### src/rtl/memory_bus_arbiter.sv
// memory_bus_arbiter: round-robin sharing of one memory bus between two masters,
// with an in-order tag FIFO that steers each read response back to its issuer.
module memory_bus_arbiter #(
    parameter int P_TAG_DEPTH   = 4,
    parameter int P_TAG_DEPTH_N = 2
) (
    input  logic        iCLOCK,
    input  logic        inRESET,
    input  logic        iM0_REQ,
    output logic        oM0_LOCK,
    input  logic [1:0]  iM0_ORDER,
    input  logic        iM0_RW,
    input  logic [31:0] iM0_ADDR,
    input  logic [31:0] iM0_DATA,
    output logic        oM0_VALID,
    input  logic        iM0_BUSY,
    output logic [63:0] oM0_DATA,
    input  logic        iM1_REQ,
    output logic        oM1_LOCK,
    input  logic [1:0]  iM1_ORDER,
    input  logic        iM1_RW,
    input  logic [31:0] iM1_ADDR,
    input  logic [31:0] iM1_DATA,
    output logic        oM1_VALID,
    input  logic        iM1_BUSY,
    output logic [63:0] oM1_DATA,
    output logic        oMEMORY_REQ,
    output logic [1:0]  oMEMORY_ORDER,
    output logic        oMEMORY_RW,
    output logic [31:0] oMEMORY_ADDR,
    output logic [31:0] oMEMORY_DATA,
    input  logic        iMEMORY_LOCK,
    input  logic        iMEMORY_VALID,
    output logic        oMEMORY_BUSY,
    input  logic [63:0] iMEMORY_DATA,
    output logic        oERROR
);
    logic                     ptr;
    logic [P_TAG_DEPTH-1:0]   tags;
    logic [P_TAG_DEPTH_N-1:0] wr_ptr, rd_ptr;
    logic [P_TAG_DEPTH_N:0]   count;
    logic empty, full, head, pop, push, accept, cand, cand_rw, blocked;

    always_comb begin
        empty        = count == '0;
        full         = count == (P_TAG_DEPTH_N+1)'(P_TAG_DEPTH);
        head         = tags[rd_ptr];
        oMEMORY_BUSY = !empty && (head ? iM1_BUSY : iM0_BUSY);
        pop          = iMEMORY_VALID && !oMEMORY_BUSY && !empty;
        cand         = (iM0_REQ && iM1_REQ) ? ptr : iM1_REQ;
        cand_rw      = cand ? iM1_RW : iM0_RW;
        // a pop in the same cycle frees the slot a blocked read needs
        blocked      = !cand_rw && full && !pop;
        oMEMORY_REQ  = (iM0_REQ || iM1_REQ) && !blocked;
        accept       = oMEMORY_REQ && !iMEMORY_LOCK;
        push         = accept && !cand_rw;
        oM0_LOCK     = iM0_REQ && !(accept && !cand);
        oM1_LOCK     = iM1_REQ && !(accept && cand);
        oMEMORY_ORDER = !oMEMORY_REQ ? 2'b00 : cand ? iM1_ORDER : iM0_ORDER;
        oMEMORY_RW    = oMEMORY_REQ && cand_rw;
        oMEMORY_ADDR  = !oMEMORY_REQ ? 32'h0 : cand ? iM1_ADDR : iM0_ADDR;
        oMEMORY_DATA  = !oMEMORY_REQ ? 32'h0 : cand ? iM1_DATA : iM0_DATA;
        oM0_VALID     = iMEMORY_VALID && !empty && !head;
        oM1_VALID     = iMEMORY_VALID && !empty && head;
        oM0_DATA      = oM0_VALID ? iMEMORY_DATA : 64'h0;
        oM1_DATA      = oM1_VALID ? iMEMORY_DATA : 64'h0;
    end

    always_ff @(posedge iCLOCK or negedge inRESET) begin
        if (!inRESET) begin
            ptr    <= 1'b0;
            tags   <= '0;
            wr_ptr <= '0;
            rd_ptr <= '0;
            count  <= '0;
            oERROR <= 1'b0;
        end else begin
            if (accept) ptr <= !cand;
            if (push) begin
                tags[wr_ptr] <= cand;
                wr_ptr       <= wr_ptr + 1'b1;
            end
            if (pop) rd_ptr <= rd_ptr + 1'b1;
            count  <= count + (P_TAG_DEPTH_N+1)'(push) - (P_TAG_DEPTH_N+1)'(pop);
            oERROR <= oERROR || (iMEMORY_VALID && empty);
        end
    end
endmodule
### config.mk
export PLATFORM = ihp-sg13g2
export DESIGN_NAME = memory_bus_arbiter
export DESIGN_NICKNAME = d
export VERILOG_FILES = /design/src/rtl/memory_bus_arbiter.sv
export SDC_FILE = /design/constraint.sdc
export NUM_CORES = 1
export LEC_CHECK = 0
export CORE_AREA = 20 20 121 124
export DETAILED_ROUTE_END_ITERATION = 12
export DIE_AREA = 0 0 141 144
export DONT_BUFFER_PORTS = 1
export SYNTH_ARGS = -nofsm -noshare
export SYNTH_HDL_FRONTEND = slang
export SYNTH_SLANG_ARGS = --single-unit
### constraint.sdc
create_clock -name iCLOCK -period 2 [get_ports iCLOCK]
set_input_delay 0.1 -clock iCLOCK [delete_from_list [all_inputs] [get_ports iCLOCK]]
set_output_delay 0.1 -clock iCLOCK [all_outputs]
set_load 0.005 [all_outputs]
Yosys cells after proc, flatten, opt, wreduce, memory -nomap -nowiden
Cells that the tools add are included.
{ "op_classes": {"n_eq_ne": 1, "order_cmp": 3, "reduce_logical": 32, "mux": 16, "n_addsub": 4} }
{ "op_table": {"columns": ["op", "n"], "rows": [
  ["$mux W32", 4],
  ["$mux W64", 2],
  ["$logic_and A1 B1 Y1", 19],
  ["$logic_not A1 Y1", 10],
  ["$lt A2 B3 Y1 const B", 2],
  ["$mux W1", 5],
  ["$add A2 B1 Y2 const B", 2],
  ["$bwmux W4", 1],
  ["$mux W2", 2],
  ["$add A3 B1 Y3", 1],
  ["$eq A3 B3 Y1 const B", 1],
  ["$logic_not A3 Y1", 1],
  ["$sub A3 B1 Y3", 1],
  ["$bmux W1 S2", 1],
  ["$demux W1 S2", 1],
  ["$ge A2 B1 Y1 const B", 1],
  ["$logic_or A1 B1 Y1", 2]
]} }
{ "word_totals": {"output_inout_bits": 202, "wordCells": 62, "regBits": 13, "input_bits": 206} }

Longest topological paths before layout
Gate-level depths: netlist of run 1.
{ "logic_depth": {"word_depth": 15, "depth_mapped": 10, "mapped_depth_nobuf": 5} }

Least setup slack after synthesis of run 1
Ideal clock, no wire load.
{ "synth_timing": {"path_type": "register to output", "from": "register rd_ptr[0]", "to": "output oMEMORY_DATA[10]", "n_path_buf": 4, "path_slack_ps": 678, "path_stages_with_launch": 10, "arrival_ps": 1222, "required_time_ps": 1900, "path_cell_list": "dfrbpq_1 > mux4_1 > mux2_1 > o21ai_1 > buf_4 > o21ai_1 > buf_4 > buf_8 > buf_16 > a21oi_2"} }
{ "synth_between": {"elab_chain_cells": 12} }
{ "synth_lines": {"columns": ["item", "line", "source"], "rows": [
  ["start, declared", "40", "logic [P_TAG_DEPTH_N-1:0] wr_ptr, rd_ptr;"],
  ["start signal, assigned", "83", "if (pop) rd_ptr <= rd_ptr + 1'b1;"],
  ["$bmux W1 S2", "47", "head = tags[rd_ptr];"],
  ["$mux W1 (not written as such)", "47", null],
  ["$mux W1", "48", "oMEMORY_BUSY = !empty && (head ? iM1_BUSY : iM0_BUSY);"],
  ["$logic_and A1 B1 Y1", "48", null],
  ["$logic_not A1 Y1", "49", "pop = iMEMORY_VALID && !oMEMORY_BUSY && !empty;"],
  ["$logic_and A1 B1 Y1 (2 in series)", "49", null],
  ["$logic_not A1 Y1", "53", "blocked = !cand_rw && full && !pop;"],
  ["$logic_and A1 B1 Y1", "53", null],
  ["$logic_not A1 Y1", "54", "oMEMORY_REQ = (iM0_REQ || iM1_REQ) && !blocked;"],
  ["$logic_and A1 B1 Y1", "54", null],
  ["$mux W32", "62", "oMEMORY_DATA = !oMEMORY_REQ ? 32'h0 : cand ? iM1_DATA : iM0_DATA;"],
  ["end, declared", "31", "output logic [31:0] oMEMORY_DATA,"]
]} }
Every way passes these cells. The select of a mux whose other input is x is not followed.

Worst setup path after layout of run 1
{ "layout_timing": {"from": "register rd_ptr[0]", "to": "output oMEMORY_ADDR[2]"} }
{ "layout_between": {"elab_chain_cells": 12} }
{ "layout_lines": {"columns": ["item", "line", "source"], "rows": [
  ["$bmux W1 S2", "47", null],
  ["$mux W1 (not written as such)", "47", null],
  ["$mux W1", "48", null],
  ["$logic_and A1 B1 Y1", "48", null],
  ["$logic_not A1 Y1", "49", null],
  ["$logic_and A1 B1 Y1 (2 in series)", "49", null],
  ["$logic_not A1 Y1", "53", null],
  ["$logic_and A1 B1 Y1", "53", null],
  ["$logic_not A1 Y1", "54", null],
  ["$logic_and A1 B1 Y1", "54", null],
  ["$mux W32", "61", "oMEMORY_ADDR = !oMEMORY_REQ ? 32'h0 : cand ? iM1_ADDR : iM0_ADDR;"],
  ["end, declared", "30", "output logic [31:0] oMEMORY_ADDR,"]
]} }
Every way passes these cells. The select of a mux whose other input is x is not followed.

==> results.ini, run 1 <==
[status]
outcome=completed

[power_and_ir_drop]
leakage_nw=333
p_sw_mw=0.833
clkPwrFrac_pct=6.1
ir_drop_mv=2.62
swShare_pct=43.9
power.share.combinational_pct=64.5
intPower_mw=1.06
pwr_density_cell_nw_per_um2=387
pwr-share-seq_pct=29.4

[cts]
path_clk_slew_ns=0.05
cts_sinks=13
htreeDepth=1
cts_buffer_depth=2
ctsResizeCount=0
cts-root-buf=buf_4
cts_made_buffers=3
cts_tree=built
hold_buffers=0
clk_latency_ns=0.18

[layout]
stdcell_count=483
drive_gt1_share_pct=7.87
area_delta_synth_final_pct=1.73
n_fill_cell=616
design_area_um2=4900
antenna_cells=0
nets=690

[placed_design]
dp_slack_ns=0.332
placed_area_um2=4830
dp_hpwl_um=19400
place_inst=477
routabilityCongestion=0.802
portBuffers=0

[drt]
wire_per_inst_um=43.6
vias_per_cell=6.93
drt_iter0_markers=233
drc=0
wl_metal2_um=8730
first_pass_iters=4
postRouteWirelength_um=21100
routed-wl-metal3_um=10900
ant_nets=0
vias=3345
metal4_length_um=1390
top_layer_used=Metal5

[logic_synthesis]
synth_top_area_share_pct=25.1
seq_area_frac_synth_pct=13.2
syn_inst=459
yosys_most_used_dff=dfrbpq_1
syn_nets=665
synth_area_leaders=and2_1 (25%), nand2_1 (21%), dfrbpq_1 (13%), a21oi_2 (8.7%), a21oi_1 (7.4%)
yosys_warnings=1
ys_seq_elements=13
yosys-top-cells-count=nand2_1 (138), and2_1 (133), a21oi_1 (39), buf_1 (31), a21oi_2 (29)
ys_types=29
avgSynthCellArea_um2=10.5
yosys.area.top_type=and2_1
syn_area_um2=4810
synth_most_common_cell=nand2_1

[timing]
rsz0062_at_grt=false
timing.fmax_ghz=0.554
finalSetupViolations=0
max_slew_margin_pct=89.7
worstMarginPinSlew_ns=0.258
slew_violations=0
timing.final.ws_setup_ns=0.194
tns_ns=0
final_hold_viol_count=0
post-route-period-util_pct=90.3
finClkSkew_ns=0.00373
drv_fanout=0
period_minus_slack_ns=1.81

[setup_path]
worstPathCellList=mux4_1 -> mux2_1 -> o21ai_1 -> o21ai_1 -> buf_8 -> buf_2 -> buf_1 -> a21oi_1
worstPathBufferInverterCount=3
cp.required_ns=1.90
cp_slowest_stage_delay_ns=0.30
critPathMostFrequentCell=o21ai_1
critPathKind=reg2out
slowest_stage=mux4_1
worstPathMaxFanout=8
cpLargestDelayFamily=multiplexers
arrival_ns=1.71
end_kind=output port
start_kind=flip-flop

[die]
initial_core_util_pct=48.6
die_y_um=144
coreArea_um2=9910
rows=26
taps=0
fp.dieArea_um2=20300
ios=408
die_w_um=141

[global_route]
track_usage_pct=13.1
grt_pass1_wl_um=28300
overflow=0
grt_pass1_vias=3064
antenna_found_initial=0
grt_max_degree=14

[run]
max_cap_violations=0

[min_path]
hp-class=in2async

-- cell families (layout without fill, tap and decap cells) --
kind of cell | count (synthesis) | in the layout | share of synthesized area (%)
muxes | 8 | 8 | 3.43
xor gates and xnor gates | 4 | 4 | 1.21
DFF | 13 | 13 | 13.2
AOI/OAI and AO/OA | 81 | 81 | 19.1
buffers and inverters | 52 | 76 | 11.0
and+or+nand+nor | 301 | 301 | 52.0
-- cells in the final DEF (no fill, tap or decap), types with 3 or more instances in the layout --
| master | count |
|---|---|
| a21oi_1 | 39 |
| a21o_1 | 3 |
| nand4_1 | 6 |
| buf_4 | 4 |
| mux2_1 | 7 |
| buf_8 | 3 |
| buf_1 | 56 |
| nand3_1 | 3 |
| inv_1 | 11 |
| dfrbpq_1 | 13 |
| nor2_1 | 9 |
| and2_1 | 133 |
| a21oi_2 | 29 |
| nand2_1 | 138 |
| xnor2_1 | 3 |
| a221oi_1 | 3 |
| nor2b_1 | 3 |
| o21ai_1 | 6 |
-- what timing repair did --
action,CTS,global route
hold endpoints to repair,0,0
endpoints found under the setup margin,0,19
setup buffers,0,2
-- power groups by stage --
stage | combinational [mW] | clock (mW) | sequential, mW
finish | 1.22 | 0.116 | 0.557
global route | 1.33 | 0.130 | 0.568
CTS | 1.21 | 0.119 | 0.557
detailed placement | 1.21 | 0 | 0.562
global placement | 1.20 | 0 | 0.553
floorplan | 0.891 | 0 | 0.538
-- cell type report --
cell class | instances | area, µm² | area share (%)
multi-input cells | 394 | 3650 | 74.5
flip-flops and latches | 13 | 637 | 13.0
repair buffers | 62 | 510 | 10.4
inverters | 10 | 54.4 | 1.11
clock buffers | 3 | 43.5 | 0.889
clock inverters | 1 | 5.44 | 0.111
-- path summary, 6_finish.rpt --
| kind | startpoint | to | slack (ns) | cells past startpoint |
|---|---|---|---|---|
| min reg2reg | rd_ptr[1]$_DFFE_PN0P_ | rd_ptr[1]$_DFFE_PN0P_ | 0.30 | 1 |
| min | inRESET | count[1]$_DFF_PN0_ | 0.01 | 0 |
| min in group iCLOCK | iMEMORY_VALID | oERROR$_DFF_PN0_ | 0.04 | 1 |
| max reg2reg | rd_ptr[0]$_DFFE_PN0P_ | tags[1]$_DFFE_PN0P_ | 0.45 | 7 |
| max in group asynchronous | inRESET | tags[3]$_DFFE_PN0P_ | 1.96 | 0 |
| max | rd_ptr[0]$_DFFE_PN0P_ | oMEMORY_ADDR[2] | 0.19 | 8 |
-- layer usage --
layer | vias up | GRT usage (%)
Metal2 | 1628 | 28.8
Metal1 | 1519 | -
Metal3 | 192 | 22.3
Metal4 | 6 | 2.06
Metal5 | - | 0.107
-- flip-flops by register name, indices dropped and copies added (netlist names) --
signal  flops
count       3
rd_ptr      2
oERROR      1
wr_ptr      2
tags        4
ptr         1
-- metrics by stage --
| stage | total power [mW] | utilization (%) | hold WS (ns) |
|---|---|---|---|
| 2_1_floorplan | 1.43 | - | 0.197 |
| 3_3_place_gp | 1.75 | 48.8 | 0.206 |
| 3_5_place_dp | 1.77 | 48.8 | 0.205 |
| 4_1_cts | 1.89 | 49.3 | 0.0144 |
| 5_1_grt | 2.03 | 49.4 | 0.00445 |
| 6_report | 1.90 | 49.4 | 0.0143 |
(Power assumes the default switching activity.)
==> run 2, diff against run 1 <==
--- a/config.mk
+++ b/config.mk
@@ -5,10 +5,15 @@
 export SDC_FILE = /design/constraint.sdc
 export NUM_CORES = 1
 export LEC_CHECK = 0
-export CORE_AREA = 20 20 121 124
+export ABC_AREA = 0
+export CELL_PAD_IN_SITES_DETAIL_PLACEMENT = 2
+export CELL_PAD_IN_SITES_GLOBAL_PLACEMENT = 2
+export CORE_ASPECT_RATIO = 0.7
+export CORE_MARGIN = 20
+export CORE_UTILIZATION = 31
 export DETAILED_ROUTE_END_ITERATION = 12
-export DIE_AREA = 0 0 141 144
 export DONT_BUFFER_PORTS = 1
+export PLACE_DENSITY_LB_ADDON = 0.1
 export SYNTH_ARGS = -nofsm -noshare
 export SYNTH_HDL_FRONTEND = slang
 export SYNTH_SLANG_ARGS = --single-unit
==> constraint.sdc (replaced) <==
create_clock -name iCLOCK -period 2.25 [get_ports iCLOCK]
set_input_delay 0.1125 -clock iCLOCK [delete_from_list [all_inputs] [get_ports iCLOCK]]
set_output_delay 0.1125 -clock iCLOCK [all_outputs]
set_load 0.005 [all_outputs]
==> run 2 against run 1 <==
Register-to-register slack gained 0.19 ns. Die area grew 34%. Non-clock buffer count shrank 4. Total power shrank 8.3%. Global-route usage shrank 2.3 points. Sequential power shrank 11%. Clock-buffer cell count is the same. Utilization shrank 16 points. Largest power group unchanged.
==> results.ini, run 2 (same netlist as run 1, synthesis figures left out) <==
[status]
outcome=completed

[global_route]
track_usage_pct=10.8  ; -2.3 points
overflow=0  ; unchanged
grt_pass1_wl_um=32200  ; +14%
grt_pass1_vias=3209  ; +4.7%
grt_max_degree=14  ; unchanged
antenna_found_initial=0  ; unchanged

[cts]
cts_tree=built
cts-root-buf=buf_8
cts_sinks=13  ; unchanged
postCtsSetupBuffers=0  ; unchanged
hold_buffers=0  ; unchanged
htreeDepth=1  ; unchanged
cts_made_buffers=3  ; unchanged
clk_latency_ns=0.13  ; -0.05 ns
path_clk_slew_ns=0.03  ; -0.02 ns
cts_buffer_depth=2  ; unchanged
ctsResizeCount=0  ; unchanged

[power_and_ir_drop]
pwr-share-seq_pct=28.6  ; -0.8 points
clkPwrFrac_pct=8.9  ; +2.8 points
ir_drop_mv=3.63  ; +38%
swShare_pct=44.7  ; +0.76 points
power.share.combinational_pct=62.5  ; -2.0 points
intPower_mw=0.961  ; -9.6%
pwr_density_cell_nw_per_um2=359  ; -7.2%
leakage_nw=599  ; +80%
p_sw_mw=0.777  ; -6.7%

[timing]
final_hold_viol_count=0  ; unchanged
post-route-period-util_pct=87.6
worstMarginPinSlew_ns=0.335  ; +0.0775 ns
tns_ns=0  ; unchanged
finClkSkew_ns=0.000927  ; -0.00280 ns
timing.fmax_ghz=0.507
finalSetupViolations=0  ; unchanged
rsz0062_at_grt=false
timing.final.ws_setup_ns=0.279  ; +0.0846 ns
hold_ws_ns=0.0811  ; +0.0668 ns
max_slew_margin_pct=86.6  ; -3.1 points
drv_fanout=0  ; unchanged
period_minus_slack_ns=1.97
slew_violations=0  ; unchanged

[die]
fp.dieArea_um2=27300  ; +34%
rows=26  ; unchanged
ios=408  ; unchanged
coreArea_um2=14600  ; +47%
die_y_um=144  ; +0.18%
initial_core_util_pct=33.0  ; -16 points
taps=0  ; unchanged
die_w_um=189  ; +34%

[drt]
drc=0  ; unchanged
postRouteWirelength_um=23800  ; +13%
wire_per_inst_um=49.7  ; +14%
vias_per_cell=6.43  ; -7.1%
drt_iter0_markers=125  ; -46%
first_pass_iters=4  ; unchanged
vias=3081  ; -7.9%
ant_nets=0  ; unchanged

[setup_path]
start_kind=flip-flop
cp.required_ns=2.14  ; +0.24 ns
critPathKind=reg2out
worstPathMaxFanout=8  ; unchanged
end_kind=output port
arrival_ns=1.86  ; +0.15 ns

[layout]
largest_register_ffs=4  ; unchanged
final_cell_mix=nand2_1 (138), and2_1 (133), buf_1 (57)
final_common_cell=nand2_1
reg_top3=tags (4), count (3)
regMostFlops=tags
drive_gt1_share_pct=6.89  ; -0.98 points
nets=686  ; -0.58%
antenna_cells=0  ; unchanged
area_delta_synth_final_pct=0.490

[placed_design]
portBuffers=0  ; unchanged
routabilityCongestion=0.753  ; -6.2%
dp_hpwl_um=22100  ; +14%
dp_slack_ns=0.378  ; +0.0458 ns

[min_path]
hp-class=in2async

[run]
max_cap_violations=0  ; unchanged

## run 2: changes by cell type in the layout (fill, tap and decap cells not counted), sizes merged
cell	before	now
buf	65	61
## run 2: per-stage QoR
stage                     cell area (µm²)  instances  util [%]  power (mW)
after detailed placement             4760        475      32.7        1.60
final                                4840        479      33.2        1.74
after global placement               4760        475      32.7        1.57
after CTS                            4840        479      33.2        1.76
after floorplan                      4810        459         -        1.27
after global routing                 4840        479      33.2        1.87
## run 2: layout make-up
type / instances / area, µm²
clock buffers: 3 / 70.8
clock inverters: 1 / 5.44
inverters: 10 / 54.4
fillers: 1151 / 9740
flip-flops and latches: 13 / 637
repair buffers: 58 / 423
multi-input cells: 394 / 3650
## run 2: path summary, 6_finish.rpt
kind	from	endpoint	slack (ns)	depth (start not counted)
setup / recovery	rd_ptr[0]$_DFFE_PN0P_	oMEMORY_REQ	0.28	7
hold / removal	inRESET	count[0]$_DFF_PN0_	0.08	0
setup reg to reg	rd_ptr[0]$_DFFE_PN0P_	tags[1]$_DFFE_PN0P_	0.64	6
hold reg to reg	oERROR$_DFF_PN0_	oERROR$_DFF_PN0_	0.30	1
max in group asynchronous	inRESET	wr_ptr[0]$_DFFE_PN0P_	2.14	0
min in group iCLOCK	iMEMORY_VALID	oERROR$_DFF_PN0_	0.11	1
## run 2: worst max-delay path, cell delays in order (launching register included)
cell and delay (ns):
dfrbpq_1 0.23, mux4_1 0.31, mux2_1 0.17, o21ai_1 0.15
o21ai_1 0.28, buf_1 0.22, buf_1 0.26, inv_1 0.11
## run 2: layer usage
metal | wire, µm | vias to the layer above | GRT usage [%] | share of wire, %
Metal5 | 0 | - | 0 | 0
Metal4 | 336 | 0 | 0.145 | 1.4
Metal3 | 10700 | 25 | 16.9 | 45
Metal2 | 12700 | 1550 | 27.4 | 53
Metal1 | - | 1506 | - | -
## run 2: power groups by stage
stage / clock network (mW) / registers [mW] / logic (mW)
2_1_floorplan: 0 / 0.478 / 0.792
3_3_place_gp: 0 / 0.494 / 1.08
3_5_place_dp: 0 / 0.500 / 1.10
4_1_cts: 0.159 / 0.497 / 1.10
5_1_grt: 0.166 / 0.507 / 1.20
6_report: 0.155 / 0.497 / 1.09
==> run 3, diff against run 2 <==
--- a/config.mk
+++ b/config.mk
@@ -6,11 +6,12 @@
 export NUM_CORES = 1
 export LEC_CHECK = 0
 export ABC_AREA = 0
+export CAP_MARGIN = 30
 export CELL_PAD_IN_SITES_DETAIL_PLACEMENT = 2
 export CELL_PAD_IN_SITES_GLOBAL_PLACEMENT = 2
 export CORE_ASPECT_RATIO = 0.7
 export CORE_MARGIN = 20
-export CORE_UTILIZATION = 31
+export CORE_UTILIZATION = 26
 export DETAILED_ROUTE_END_ITERATION = 12
 export DONT_BUFFER_PORTS = 1
 export PLACE_DENSITY_LB_ADDON = 0.1
==> constraint.sdc (replaced) <==
create_clock -name iCLOCK -period 1.7 [get_ports iCLOCK]
set_input_delay 0.085 -clock iCLOCK [delete_from_list [all_inputs] [get_ports iCLOCK]]
set_output_delay 0.085 -clock iCLOCK [all_outputs]
set_load 0.005 [all_outputs]
==> run 3 against run 2 <==
Largest cell class unchanged. Sequential cell count unchanged. Critical path type unchanged. Non-clock buffer count increased by 1. Total power increased by 33%. Clock skew increased by 0.0015 ns. Critical path depth unchanged. Cell count increased by 0.21%. Clock-buffer cell count unchanged. Sequential share of layout area decreased by 0.083 points. Combinational power increased by 31%.
==> results.ini, run 3 (same netlist as run 1, synthesis figures left out) <==
[status]
outcome=completed

[global_route]
antenna_found_initial=0  ; unchanged
grt_pass1_vias=3233  ; +0.75%
overflow=0  ; unchanged
grt_max_degree=14  ; unchanged
track_usage_pct=9.11  ; -1.7 points
grt_pass1_wl_um=31100  ; -3.3%

[setup_path]
worstPathCellList=mux4_1 -> mux2_1 -> o21ai_1 -> o21ai_1 -> buf_2 -> buf_1 -> a21oi_1
critPathMostFrequentCell=o21ai_1
cp.required_ns=1.62  ; -0.52 ns
worstRegToRegCells=7  ; +1
cpLargestDelayFamily=multiplexers
slowest_stage=mux4_1
endpoint=oMEMORY_ADDR[20]
r2r_end=tags[1]$_DFFE_PN0P_
cp_slowest_stage_delay_ns=0.31  ; about the same
worstPathMaxFanout=8  ; unchanged
worstPathBufferInverterCount=2  ; -1
end_kind=output port
crit_start=rd_ptr[0]$_DFFE_PN0P_
arrival_ns=1.49  ; -0.37 ns
r2r_start=rd_ptr[0]$_DFFE_PN0P_
critPathKind=reg2out
cp_num_cells=7  ; unchanged
start_kind=flip-flop
reg2reg_slack_ns=0.13  ; -0.51 ns

[drt]
drt_iter0_markers=55  ; -56%
first_pass_iters=4  ; unchanged
wire_per_inst_um=47.7  ; -4.1%
vias=3064  ; -0.55%
vias_per_cell=6.38  ; -0.76%
ant_nets=0  ; unchanged
drc=0  ; unchanged
postRouteWirelength_um=22900  ; -3.9%

[power_and_ir_drop]
power_mw=2.30  ; +33%
pwr-share-seq_pct=28.6  ; about the same
power.share.combinational_pct=62.3  ; -0.2 points
ir_drop_mv=2.45  ; -32%
p_sw_mw=1.02  ; +31%
swShare_pct=44.2  ; -0.49 points
leakage_nw=801  ; +34%
intPower_mw=1.28  ; +34%
clkPwrFrac_pct=9.2  ; +0.3 points
pwr_density_cell_nw_per_um2=473  ; +32%

[min_path]
hp-class=in2async

[layout]
reg_top3=tags (4), count (3)
antenna_cells=0  ; unchanged
n_fill_cell=1386  ; +20%
largest_register_ffs=4  ; unchanged
final_common_cell=nand2_1
seqCellArea_um2=637  ; unchanged
nets=687  ; +0.15%
regMostFlops=tags
multi_input_area_um2=3650  ; about the same
drive_gt1_share_pct=9.38  ; +2.5 points
final_cell_mix=nand2_1 (138), and2_1 (133), buf_1 (47)
area_delta_synth_final_pct=1.13

[cts]
cts_sinks=13  ; unchanged
hold_buffers=0  ; unchanged
path_clk_slew_ns=0.03  ; about the same
cts-root-buf=buf_8
cts_buffer_depth=2  ; unchanged
htreeDepth=1  ; unchanged
cts_tree=built
cts_made_buffers=3  ; unchanged
clk_latency_ns=0.13  ; about the same

[timing]
max_slew_margin_pct=88.3  ; +1.7 points
final_hold_viol_count=0  ; unchanged
tns_ns=0  ; unchanged
post-route-period-util_pct=92.5
timing.fmax_ghz=0.636
slew_violations=0  ; unchanged
worstMarginPinSlew_ns=0.293  ; -0.0425 ns
finClkSkew_ns=0.00238  ; +0.00145 ns
drv_fanout=0  ; unchanged
finalSetupViolations=0  ; unchanged
rsz0062_at_grt=false
period_minus_slack_ns=1.57
timing.final.ws_setup_ns=0.127  ; -0.152 ns

[placed_design]
dp_hpwl_um=21200  ; -4.0%
dp_slack_ns=0.153  ; -0.225 ns
portBuffers=0  ; unchanged
routabilityCongestion=0.750  ; -0.36%

[die]
die_w_um=203  ; +7.2%
coreArea_um2=17800  ; +22%
ios=408  ; unchanged
rows=29  ; +12%
initial_core_util_pct=27.1  ; -6.0 points
taps=0  ; unchanged
die_y_um=154  ; +6.6%
fp.dieArea_um2=31200  ; +14%

[run]
max_cap_violations=0  ; unchanged

==> run 3: changes by cell type in the layout (fill, tap and decap cells not counted) <==
| cell | delta |
|---|---|
| nor2_2 | +1 |
| nor2_1 | -1 |
| buf_2 | +11 |
| buf_1 | -10 |
==> run 3: power groups by stage <==
stage / Clock (mW) / Combinational (mW) / Sequential [mW]
final: 0.211 / 1.43 / 0.658
after global placement: 0 / 1.43 / 0.662
after CTS: 0.214 / 1.44 / 0.661
after floorplan: 0 / 1.05 / 0.633
after global routing: 0.224 / 1.58 / 0.671
after detailed placement: 0 / 1.44 / 0.665
==> run 3: layout make-up <==
cell class	count	share of cell area, %
Multi-Input combinational cell	394	75.0
Sequential cell	13	13.1
Timing Repair Buffer	59	9.24
Clock buffer	3	1.45
Inverter	10	1.12
Clock inverter	1	0.112
==> run 3: worst min path at each step <==
stage	start	end	cells after the start
CTS	inRESET	oERROR$_DFF_PN0_	0
detailed placement	inRESET	oERROR$_DFF_PN0_	0
global placement	inRESET	count[0]$_DFF_PN0_	0
global route	inRESET	oERROR$_DFF_PN0_	0
finish	inRESET	oERROR$_DFF_PN0_	0
floorplan	inRESET	count[0]$_DFF_PN0_	0
==> run 3: repair_timing <==
action,CTS,global route
resized for setup,1,9
endpoints found under the setup margin,1,58
gates cloned,0,0
setup buffers,0,0
==> run 3: per-stage QoR <==
step / std cells / util, % / area [µm²] / hold WS [ns]
2_1_floorplan: 459 / - / 4810 / 0.182
3_3_place_gp: 476 / 26.8 / 4770 / 0.191
3_5_place_dp: 476 / 26.8 / 4770 / 0.192
4_1_cts: 480 / 27.3 / 4850 / 0.0524
5_1_grt: 480 / 27.4 / 4870 / 0.0510
6_report: 480 / 27.4 / 4870 / 0.0502
==> run 3: metal layers <==
layer,share of wire [%],routed length [µm],track usage (%)
Metal5,0,0,0
Metal2,54,12400,22.8
Metal4,0.96,220,0.115
Metal3,45,10300,14.5
